### src/rtl/umi_remap_pkg.sv
// umi_remap_pkg: shared constants, buffer states and chip-ID lookup
// used by the UMI address remap and unmap blocks.
package umi_remap_pkg;

  localparam int ID_W   = 16;
  localparam int ID_SB  = 40;
  localparam int N_MAPS = 8;
  localparam int IDX_W  = $clog2(N_MAPS);

  typedef enum logic [1:0] {
    BUF_EMPTY,
    BUF_ONE,
    BUF_FULL
  } buf_state_t;

  typedef struct packed {
    logic             hit;
    logic [IDX_W-1:0] idx;
  } id_match_t;

  // Priority match of id against a packed table; lowest index wins.
  function automatic id_match_t id_lookup(
    input logic [ID_W-1:0]        id,
    input logic [ID_W*N_MAPS-1:0] tbl
  );
    id_match_t m;
    m = '0;
    for (int i = N_MAPS - 1; i >= 0; i--) begin
      if (tbl[i*ID_W +: ID_W] == id) begin
        m.hit = 1'b1;
        m.idx = IDX_W'(i);
      end
    end
    return m;
  endfunction

endpackage

### src/rtl/umi_skid_buffer.sv
// umi_skid_buffer: two-entry registered valid/ready stage.
// Ports: clk, reset, in_valid/in_data/in_ready, out_valid/out_data/out_ready.
module umi_skid_buffer
  import umi_remap_pkg::*;
#(
  parameter int W = 8
) (
  input  logic         clk,
  input  logic         reset,
  input  logic         in_valid,
  input  logic [W-1:0] in_data,
  output logic         in_ready,
  output logic         out_valid,
  output logic [W-1:0] out_data,
  input  logic         out_ready
);

  buf_state_t   state;
  logic [W-1:0] main_q;
  logic [W-1:0] skid_q;
  logic         full_q;
  logic         accept;
  logic         drain;

  // Ready comes from the registered full flag only; reset just masks it.
  assign in_ready = !full_q && !reset;
  assign out_data = main_q;
  assign accept   = in_valid && in_ready;
  assign drain    = out_valid && out_ready;

  always_ff @(posedge clk) begin
    if (reset) begin
      state     <= BUF_EMPTY;
      out_valid <= 1'b0;
      full_q    <= 1'b0;
    end else begin
      unique case (state)
        BUF_EMPTY: begin
          if (accept) begin
            main_q    <= in_data;
            out_valid <= 1'b1;
            state     <= BUF_ONE;
          end
        end
        BUF_ONE: begin
          if (accept && drain) begin
            main_q <= in_data;
          end else if (accept) begin
            skid_q <= in_data;
            full_q <= 1'b1;
            state  <= BUF_FULL;
          end else if (drain) begin
            out_valid <= 1'b0;
            state     <= BUF_EMPTY;
          end
        end
        BUF_FULL: begin
          if (drain) begin
            main_q <= skid_q;
            full_q <= 1'b0;
            state  <= BUF_ONE;
          end
        end
        default: begin
          out_valid <= 1'b0;
          full_q    <= 1'b0;
          state     <= BUF_EMPTY;
        end
      endcase
    end
  end

endmodule

### src/rtl/umi_address_unmap.sv
// umi_address_unmap: restores remapped chip IDs in srcaddr and removes
// the dstaddr window offset, then registers packets in a skid stage.
// Ports: clk/reset, chipid, ID map tables, window low/high/offset,
// umi_in_* packet (valid/ready), umi_out_* packet (valid/ready), stat_hits.
module umi_address_unmap
  import umi_remap_pkg::*;
#(
  parameter int CW    = 32,
  parameter int AW    = 64,
  parameter int DW    = 256,
  parameter int IDW   = ID_W,
  parameter int IDSB  = ID_SB,
  parameter int NMAPS = N_MAPS
) (
  input  logic                 clk,
  input  logic                 reset,
  input  logic [IDW-1:0]       chipid,
  input  logic [IDW*NMAPS-1:0] old_row_col_address,
  input  logic [IDW*NMAPS-1:0] new_row_col_address,
  input  logic [AW-1:0]        set_dstaddress_low,
  input  logic [AW-1:0]        set_dstaddress_high,
  input  logic [AW-1:0]        set_dstaddress_offset,
  input  logic                 umi_in_valid,
  input  logic [CW-1:0]        umi_in_cmd,
  input  logic [AW-1:0]        umi_in_dstaddr,
  input  logic [AW-1:0]        umi_in_srcaddr,
  input  logic [DW-1:0]        umi_in_data,
  output logic                 umi_in_ready,
  output logic                 umi_out_valid,
  output logic [CW-1:0]        umi_out_cmd,
  output logic [AW-1:0]        umi_out_dstaddr,
  output logic [AW-1:0]        umi_out_srcaddr,
  output logic [DW-1:0]        umi_out_data,
  input  logic                 umi_out_ready,
  output logic [31:0]          stat_hits
);

  localparam int PW = CW + 2*AW + DW;

  logic [IDW-1:0] fld;
  id_match_t      m;
  logic           id_hit;
  logic           win_hit;
  logic [IDW-1:0] old_id;
  logic [AW-1:0]  src_x;
  logic [AW-1:0]  dst_x;
  logic [PW-1:0]  pkt_x;
  logic [PW-1:0]  pkt_q;

  assign fld    = umi_in_srcaddr[IDSB+IDW-1:IDSB];
  assign m      = id_lookup(fld, new_row_col_address);
  assign id_hit = m.hit && (fld != chipid);
  assign old_id = old_row_col_address[int'(m.idx)*IDW +: IDW];

  always_comb begin
    src_x = umi_in_srcaddr;
    if (id_hit) begin
      src_x[IDSB +: IDW] = old_id;
    end
  end

  assign win_hit = (umi_in_dstaddr >= set_dstaddress_low) &&
                   (umi_in_dstaddr <= set_dstaddress_high);
  // Subtraction wraps modulo 2^AW by construction.
  assign dst_x   = win_hit ? umi_in_dstaddr - set_dstaddress_offset
                           : umi_in_dstaddr;

  assign pkt_x = {umi_in_cmd, dst_x, src_x, umi_in_data};

  umi_skid_buffer #(
    .W (PW)
  ) u_skid (
    .clk       (clk),
    .reset     (reset),
    .in_valid  (umi_in_valid),
    .in_data   (pkt_x),
    .in_ready  (umi_in_ready),
    .out_valid (umi_out_valid),
    .out_data  (pkt_q),
    .out_ready (umi_out_ready)
  );

  assign {umi_out_cmd, umi_out_dstaddr,
          umi_out_srcaddr, umi_out_data} = pkt_q;

  always_ff @(posedge clk) begin
    if (reset) begin
      stat_hits <= '0;
    end else if (umi_in_valid && umi_in_ready &&
                 (id_hit || win_hit) &&
                 (stat_hits != 32'hFFFF_FFFF)) begin
      stat_hits <= stat_hits + 32'd1;
    end
  end

endmodule

### config.mk
export PLATFORM = asap7
export DESIGN_NAME = umi_address_unmap
export DESIGN_NICKNAME = d
export VERILOG_FILES = /design/src/rtl/umi_remap_pkg.sv /design/src/rtl/umi_skid_buffer.sv /design/src/rtl/umi_address_unmap.sv
export SDC_FILE = /design/constraint.sdc
export NUM_CORES = 1
export LEC_CHECK = 0
export ABC_AREA = 1
export BUFFER_PORTS_ARGS = -buffer_cell BUFx2_ASAP7_75t_R
export CORE_MARGIN = 1.5
export CORE_UTILIZATION = 35
export CORNER = TC
export CTS_CLUSTER_SIZE = 40
export DETAILED_ROUTE_END_ITERATION = 8
export PLACE_DENSITY = 0.54
export SYNTH_ARGS = -nofsm -noshare
export SYNTH_HDL_FRONTEND = slang
export SYNTH_SLANG_ARGS = --single-unit
### constraint.sdc
# times in ps, capacitances in fF
create_clock -name clk -period 700 [get_ports clk]
set_clock_uncertainty 5 [all_clocks]
set_input_delay 70 -clock clk [delete_from_list [all_inputs] [get_ports clk]]
set_output_delay 70 -clock clk [all_outputs]
set_load 2 [all_outputs]
==> run metrics, run 1 <==
status=finished, final reports clean; Final WS setup=166 ps; Max rail drop VDD=0.00314 V; delay-heaviest family, CP=simple AND/OR/NAND/NOR gates; Placed Area=851 µm²; Synth top area share=33.2%; Die X=49.6 µm; Root Buffer Master=BUFx16f; DP Worst Slack=127 ps; FP Rows=172; CP max stage delay=70 ps; max frequency=1.87 GHz; initial core utilization=35.2%; most frequent CP cell=NOR2x1; Starting DRT DRC Count=952; fin util=42.9%; global-route wire length before repair=34200 µm; routed via count divided by cell count=7.07; Clock Tree Buf Depth=3; Final Cycle Share=76.3%; WHS Path Cells=3; DRC viols=0; Post-CTS Setup Inserts=0; pin count of the biggest net entering global routing=146; crit end category=flop; Placeable Area=2160 µm²; total CTS buffers=51; PD cells=7070 nW/µm²; cell count of the worst reg-to-reg path=14; antenna cells=0; worst hold path type=in2reg; H-tree levels=2; Reg2Reg Launch Point=stat_hits[0]$_SDFFE_PP0P_; clk sink count=868; Critical Path Source Type=flop; Die Ht=49.6 µm; Boundary Pins=1334; Worst-path clk slew=16 ps; Critical R2R Capture=stat_hits[17]$_SDFFE_PP0P_; port bufs=1333; TNS Setup=0 ps; kind of critical path=reg2reg; Min Hold Slack=14.1 ps; Synth cell types=40; final hold vios=0; DPL Wire Length=18800 µm; Worst Tran Pin Value=305 ps; Clock Latency Late Sink=99 ps; syn avg cell area=0.117 µm²; yosys warns=1; final setup vio count=0; Critical Path Slowest Stage Cell=DFFHQNx1; WL final=23800 µm; Seq/Total Area, Yosys=33.2%; GRT Total Usage=11.1%; P_leak=0.762 µW; GPL Wtd Cong=0.609; arrival time worst endpoint=606 ps; cell taking the most area after synthesis=DFFHQNx1; Synth Net Count=7370; Via Count=61600; asr flop ratio synth=0%; cell chain of the critical path=NOR2x1, AND2x2, NAND2x1, NOR2x1, AND4x1, AND2x2, NAND2x1, OR4x1, NOR2x1, AOI21x1, BUFx6f, BUFx10, AO21x1, AOI21x1; share of layout cells above drive strength 1=35.7%; Synth Flop Type=DFFHQNx1; GR Overflow Total=0; DR WL/cell=2.73 µm; cell with the most instances after synthesis=AO21x1; fin nets=9122; Synth-to-Final Area Change=22.0%; flop2flop setup slack=166 ps; Slew Limit Fails=0; remaining antenna violation count after routing=0; Die Area=2460 µm²; post-synthesis cell area=762 µm²; hold wc startpoint=umi_in_cmd[31]; Final min period=534 ps; RSZ-0062 raised after global routing=false; Max transition margin=4.80%; Worst EP required=772 ps; Mapped Cells=6485; Final Instance Area=929 µm²; Critical Path Fanout Max=44; top cells by instance count after synthesis=AO21x1 (1229), NOR2x1 (1224), DFFHQNx1 (868); Detailed Routing Iterations Pass 1=5; Yosys reg bits=868; CTS tree=built; fill cell count=11400; number of global-route vias before repair=55900; Max-Cap Viols=0; Synth area leaders=DFFHQNx1 (33%), AO21x1 (14%), NOR2x1 (14%); buffer and inverter count on the worst path=2; WHS Endpoint=u_skid.skid_q[415]$_DFFE_PP_
## routing by layer
layer | vias up | wire length, µm | global-route usage [%]
M4 | 872 | 2850 | 5.01
M2 | 33000 | 8890 | 24.3
M1 | 24200 | - | -
M6 | 0 | 8 | 0
M5 | 14 | 1160 | 3.07
M3 | 3499 | 10900 | 21.9
M7 | - | 0 | 0
## kinds of logic after synthesis
family,share of synthesized area (%)
AOI/OAI and AO/OA,25.7
adders and majority gates,0.216
and+or+nand+nor,26.0
DFF,33.2
buffers and inverters,7.78
xor gates and xnor gates,7.08
## final cells by class
| type | instances | area, µm² | area share, % |
|---|---|---|---|
| clock buffer | 77 | 26.7 | 2.87 |
| clock inverter | 16 | 2.89 | 0.311 |
| inverter | 727 | 32.0 | 3.45 |
| multi-input combinational | 4534 | 449 | 48.4 |
| sequential | 868 | 253 | 27.2 |
| tap | 431 | 12.6 | 1.35 |
| timing repair buffer | 2055 | 153 | 16.4 |
## worst min-delay path, cell delays in order
cell and delay (ps):
BUFx2 17, BUFx2 20, AO21x1 20
## metrics by stage
| step | instances | total power (µW) |
|---|---|---|
| finish | 8708 | 6570 |
| global route | 8708 | 6780 |
| CTS | 8707 | 6610 |
| detailed placement | 7951 | 5120 |
| global placement | 7951 | 5110 |
| floorplan | 6485 | 4500 |
## worst max path at each step
| stage | from | endpoint | depth (start not counted) |
|---|---|---|---|
| after floorplan | umi_in_srcaddr[54] | stat_hits[30]$_SDFFE_PP0P_ | 17 |
| after global placement | umi_in_srcaddr[41] | u_skid.out_data[311]$_DFFE_PP_ | 14 |
| after detailed placement | umi_in_srcaddr[41] | u_skid.out_data[310]$_DFFE_PP_ | 14 |
| after CTS | stat_hits[0]$_SDFFE_PP0P_ | stat_hits[10]$_SDFFE_PP0P_ | 13 |
| after global routing | stat_hits[0]$_SDFFE_PP0P_ | stat_hits[17]$_SDFFE_PP0P_ | 14 |
| final | stat_hits[0]$_SDFFE_PP0P_ | stat_hits[17]$_SDFFE_PP0P_ | 14 |
## placed cells by master (no fill, tap or decap), types with 137 or more instances in the layout
| cell type | n |
|---|---|
| NOR2x1 | 1223 |
| AND2x2 | 284 |
| DFFHQNx1 | 868 |
| AO21x1 | 1229 |
| XOR2x2 | 137 |
| OAI21x1 | 311 |
| BUFx2 | 2002 |
| XNOR2x2 | 199 |
| INVx1 | 717 |
| AOI21x1 | 271 |
| NAND2x1 | 473 |
## registers in the layout (all words and copies together) (netlist names)
| name | cells |
|---|---|
| u_skid.out_data | 416 |
| u_skid.full_q | 1 |
| stat_hits | 32 |
| u_skid.state | 2 |
| u_skid.out_valid | 1 |
| u_skid.skid_q | 416 |
## repair_timing
item | CTS | global route
endpoints found under the hold margin | 643 | 0
gates resized for setup | 0 | 0
hold buffers | 663 | 0
## where the power goes
part	switching, µW	internal [µW]	leakage, µW
clock network	577	864	0.0455
registers	398	2460	0.199
logic	1110	1160	0.518
Note: power is estimated with default switching activity, not from simulation.
==> inputs of run 2 (changes only) <==
==> constraint.sdc (replaced) <==
# times in ps, capacitances in fF
create_clock -name clk -period 507 [get_ports clk]
set_clock_uncertainty 5 [all_clocks]
set_input_delay 50.7 -clock clk [delete_from_list [all_inputs] [get_ports clk]]
set_output_delay 50.7 -clock clk [all_outputs]
set_load 2 [all_outputs]
==> run 2 against run 1 <==
  * Core utilization increased by 1.6 points
  * Clock-buffer cell count increased by 2
  * First-iteration DRC count increased by 4.3%
  * Combinational power increased by 54%
  * Die area unchanged
  * Wire length increased by 0.49%
  * Sequential power increased by 38%
==> run metrics, run 2 (synthesized netlist as in run 1, its figures left out) <==
status=finished, final reports clean; DR WL/cell=2.61 µm; initial core utilization=35.2%; DPL Wire Length=19000 µm; Boundary Pins=1334; Max-Cap Viols=0; share of layout cells above drive strength 1=39.0%; Reg2Reg Launch Point=u_skid.state[0]$_SDFFE_PP0P_; hold wc startpoint=umi_in_data[107]; Seq. cell area=253 µm²; buffer and inverter count on the worst path=4; Critical Path Fanout Max=123; Worst EP required=589 ps; WHS Path Cells=4; fin nets=9567; most frequent CP cell=NOR2x1; arrival time worst endpoint=562 ps; Clock Latency Late Sink=96 ps; multi-input logic area=449 µm²; RSZ-0062 raised after global routing=false; max frequency=2.08 GHz; Starting DRT DRC Count=993; TNS Setup=0 ps; Critical Path Source Type=flop; DRC viols=0; crit end category=flop; routed via count divided by cell count=6.91; GR Overflow Total=0; Via Count=63200; FP Rows=172; Die X=49.6 µm; Slew Limit Fails=0; commonest non-fill, non-tap cell in the layout=BUFx2; PD cells=9780 nW/µm²; Synth-to-Final Area Change=26.7%; remaining antenna violation count after routing=0; global-route wire length before repair=34700 µm; GPL Wtd Cong=0.591; pin count of the biggest net entering global routing=171; CTS tree=built; Post-CTS Setup Inserts=0; fill cell count=11700; delay-heaviest family, CP=simple AND/OR/NAND/NOR gates; antenna cells=0; H-tree levels=2; worst hold path type=in2reg; most frequent cells in the layout=BUFx2 (2424), AO21x1 (1229), NOR2x1 (1223); GRT Total Usage=11.2%; total CTS buffers=51; DP Worst Slack=22.7 ps; Die Area=2460 µm²; number of global-route vias before repair=57700; Worst Tran Pin Value=315 ps; Root Buffer Master=BUFx16f; Final WS setup=27.0 ps; CP max stage delay=64 ps; Clock Tree Buf Depth=3; Max transition margin=1.50%; cell chain of the critical path=INVx1, NOR2x1, INVx4, NOR2x1, NOR2x1, AND3x2, BUFx24, BUFx24, NOR2x1, AO21x1; final setup vio count=0; WL final=23900 µm; cell count of the worst reg-to-reg path=10; kind of critical path=reg2reg; port bufs=1333; Critical R2R Capture=u_skid.out_data[254]$_DFFE_PP_; Critical Path Slowest Stage Cell=DFFHQNx1; Worst-path clk slew=16 ps; Detailed Routing Iterations Pass 1=4; Max rail drop VDD=0.00437 V; post-CTS sizing=0; P_leak=0.803 µW; clk sink count=868; Die Ht=49.6 µm; final hold vios=0; Final Cycle Share=94.7%; flop2flop setup slack=27 ps; Placeable Area=2160 µm²; Final min period=480 ps; WHS Endpoint=u_skid.out_data[107]$_DFFE_PP_
## run 2: per-layer routing
layer | vias up | wire length (µm) | global-route usage, %
M5 | 12 | 1210 | 3.25
M7 | - | 0 | 0
M3 | 3470 | 10900 | 22.0
M2 | 33800 | 9000 | 24.7
M6 | 0 | 0 | 0
M1 | 25100 | - | -
M4 | 876 | 2750 | 4.80
## run 2: layout make-up
type	count	area share, %
Timing Repair Buffer	2500	19.5
Multi-Input combinational cell	4534	46.6
Tap cell	431	1.30
Inverter	727	3.32
Clock buffer	79	2.77
Clock inverter	15	0.308
Sequential cell	868	26.2
## run 2: worst max path at each step
stage	start	to	slack [ps]	depth (start not counted)
after detailed placement	umi_in_dstaddr[46]	u_skid.out_data[320]$_DFFE_PP_	23	15
after floorplan	stat_hits[0]$_SDFFE_PP0P_	stat_hits[25]$_SDFFE_PP0P_	73	14
after CTS	stat_hits[0]$_SDFFE_PP0P_	stat_hits[8]$_SDFFE_PP0P_	53	13
final	u_skid.state[0]$_SDFFE_PP0P_	u_skid.out_data[254]$_DFFE_PP_	27	10
after global placement	umi_in_dstaddr[46]	u_skid.out_data[320]$_DFFE_PP_	26	15
after global routing	u_skid.state[0]$_SDFFE_PP0P_	u_skid.out_data[263]$_DFFE_PP_	15	10
## run 2: worst register-to-register path, delay by kind of cell (launching register included)
family / cells / stage delay (ps)
and+or+nand+nor: 5 / 216
buffers and inverters: 4 / 162
DFF: 1 / 64
AOI/OAI and AO/OA: 1 / 28
## run 2: through the flow
step	power, µW	hold slack [ps]	cells	util, %	cell area [µm²]
2_1_floorplan	6210	45.1	6485	-	762
3_3_place_gp	7060	46.6	7976	39.5	855
3_5_place_dp	7080	47.7	7976	39.5	855
4_1_cts	9470	0.0145	9151	44.5	963
5_1_grt	9740	4.63	9154	44.6	965
6_report	9440	13.8	9154	44.6	965
## run 2: power by group
group	total, µW	switching (µW)	leakage, µW	internal (µW)
clock network	1980	786	0.0451	1190
logic	3500	1630	0.559	1880
registers	3950	552	0.199	3400
total	9440	2970	0.803	6470
## run 2: timing repair
action	CTS	global route
hold buffers	1081	0
hold endpoints to repair	766	0
setup endpoints to repair	0	0
==> inputs of run 3 (changes only) <==
--- a/config.mk
+++ b/config.mk
@@ -12,7 +12,7 @@
 export CORNER = TC
 export CTS_CLUSTER_SIZE = 40
 export DETAILED_ROUTE_END_ITERATION = 8
-export PLACE_DENSITY = 0.54
+export PLACE_DENSITY = 0.56
 export SYNTH_ARGS = -nofsm -noshare
 export SYNTH_HDL_FRONTEND = slang
 export SYNTH_SLANG_ARGS = --single-unit
==> constraint.sdc (replaced) <==
# times in ps, capacitances in fF
create_clock -name clk -period 405 [get_ports clk]
set_clock_uncertainty 5 [all_clocks]
set_input_delay 40.5 -clock clk [delete_from_list [all_inputs] [get_ports clk]]
set_output_delay 40.5 -clock clk [all_outputs]
set_load 2 [all_outputs]
==> run 3 against run 2 <==
  * The run now ends with setup timing unresolved
  * Critical path depth stayed put
  * Critical path type unchanged
  * Wire length grew 3.6%
  * Clock-buffer cell count fell by 1
  * Die area unchanged
  * Register-to-register slack lost 30 ps
  * Core utilization up 2.0 points
  * Total power rose by 28%
  * Via count increased by 3.9%
  * Sequential power is 25% higher
==> run metrics, run 3 (synthesized netlist as in run 1, its figures left out) <==
P_leak=0.865 µW; total CTS buffers=52; Root Buffer Master=BUFx16f; total placed cells including tap cells=8317; antenna cells=0; most frequent cells in the layout=BUFx2 (2494), AO21x1 (1229), NOR2x1 (1214); Pwr Total=12100 µW; Die Area=2460 µm²; number of global-route vias before repair=60900; DR WL M4=2980 µm; commonest non-fill, non-tap cell in the layout=BUFx2; Max transition margin=0.302%; Clock Tree Buf Depth=3; Critical Path Fanout Max=100; Via Count=65700; Placeable Area=2160 µm²; Slew Limit Fails=0; port bufs=1333; Critical Path Source Type=flop; clk sink count=868; Starting DRT DRC Count=989; most frequent CP cell=NOR2x1; Final Cycle Share=101%; fill cell count=11400; switching share of power=31.4%; highest metal used=M7; Final min period=408 ps; share of layout cells above drive strength 1=42.0%; fin nets=9995; crit end category=flop; Synth-to-Final Area Change=32.2%; non-filler cells, final=9583; Die X=49.6 µm; DR WL/cell=2.59 µm; global-route wire length before repair=35900 µm; Worst EP required=489 ps; PD cells=12000 nW/µm²; arrival time worst endpoint=492 ps; Critical Path Slowest Stage Cell=DFFHQNx1; status=finished with violations; cell chain of the critical path=INVx1, NOR2x1, INVx4, NOR2x1, NOR2x1, AND3x2, BUFx10, BUFx24, NOR2x2, AO21x1; final hold vios=0; Final Instance Area=1010 µm²; Max rail drop VDD=0.00609 V; initial core utilization=35.2%; GR Overflow Total=0; Worst-path clk slew=24 ps; GRT Total Usage=11.6%; cell count of the worst reg-to-reg path=10; Die Ht=49.6 µm; Clock Latency Late Sink=98 ps; Final WS setup=-3.19 ps; Placed Area=889 µm²; wl on M2=9140 µm; H-tree levels=2; Detailed Routing Iterations Pass 1=4; fin util=46.5%; M3 Routed Length=11400 µm; failing checks=setup timing; pin count of the biggest net entering global routing=147; multi-input logic area=450 µm²; clock power share=21.5%; net load switching power=3790 µW; routed via count divided by cell count=6.85; Logic pwr share=37.4%; FP Rows=172; DRC viols=0; max frequency=2.45 GHz; Max-Cap Viols=0; DPL Wire Length=19900 µm; worst hold path type=in2reg; Boundary Pins=1334; remaining antenna violation count after routing=0; CP max stage delay=53 ps; Worst Tran Pin Value=319 ps; CTS tree=built; WHS Path Cells=5; Seq pwr share=41.0%; Seq. cell area=253 µm²; WL final=24800 µm; kind of critical path=reg2reg; final setup vio count=1; cell-internal power=8270 µW; GPL Wtd Cong=0.598
run 3: cell count changes in the layout (fill, tap and decap cells not counted), sizes merged:
cell     previous run  this run
INV               736       738
CKINVDC             6         7
BUF              2579      3005
run 3: path summary, 6_finish.rpt:
check                               startpoint                              to  slack [ps]
setup reg to reg  u_skid.state[0]$_SDFFE_PP0P_  u_skid.out_data[143]$_DFFE_PP_          -3
hold / removal                umi_in_data[220]    u_skid.skid_q[220]$_DFFE_PP_           7
setup / recovery  u_skid.state[0]$_SDFFE_PP0P_  u_skid.out_data[143]$_DFFE_PP_          -3
hold reg to reg   u_skid.skid_q[320]$_DFFE_PP_    u_skid.skid_q[320]$_DFFE_PP_          49
run 3: layout make-up:
class | count | area share (%)
Multi-Input combinational cell | 4534 | 44.7
Tap cell | 431 | 1.25
Sequential cell | 868 | 25.1
Inverter | 727 | 3.18
Timing Repair Buffer | 2927 | 22.6
Clock buffer | 78 | 2.78
Clock inverter | 18 | 0.387
run 3: critical path, delay by kind of cell, from the launching register on:
kind                   cells  cell delay (ps)
and+or+nand+nor            5              125
buffers and inverters      4              100
AOI/OAI and AO/OA          1               29
DFF                        1               53
run 3: stage by stage:
stage	setup TNS (ps)	worst slack, ps	hold WS, ps
floorplan	-277	-10.4	43.7
global placement	-4801	-42.1	46.8
detailed placement	-5408	-43.5	47.7
CTS	-8.95	-1.57	0.00265
global route	-220	-24.7	0.753
finish	-3.19	-3.19	7.20
run 3: per-layer routing:
metal / GRT usage [%] / up-vias
M2: 25.2 / 35000
M3: 23.1 / 3792
M4: 5.09 / 926
M1: - / 26000
M6: 0 / 6
M5: 3.16 / 12
M7: 0.0556 / -
run 3: power groups by stage:
stage	Combinational (µW)	Clock, µW	Sequential [µW]
6_report	4510	2600	4950
5_1_grt	4750	2700	5000
4_1_cts	4520	2620	4960
3_5_place_dp	3930	0	5040
3_3_place_gp	3920	0	5030
2_1_floorplan	2800	0	4980
run 3: timing repair:
item                                    CTS  global route
hold buffers                           1157             0
setup endpoints to repair                10           135
gates resized for setup                   2            25
gates cloned                              0             4
pin swaps                                 0             6
setup buffers                             0             9
endpoints found under the hold margin   702             0
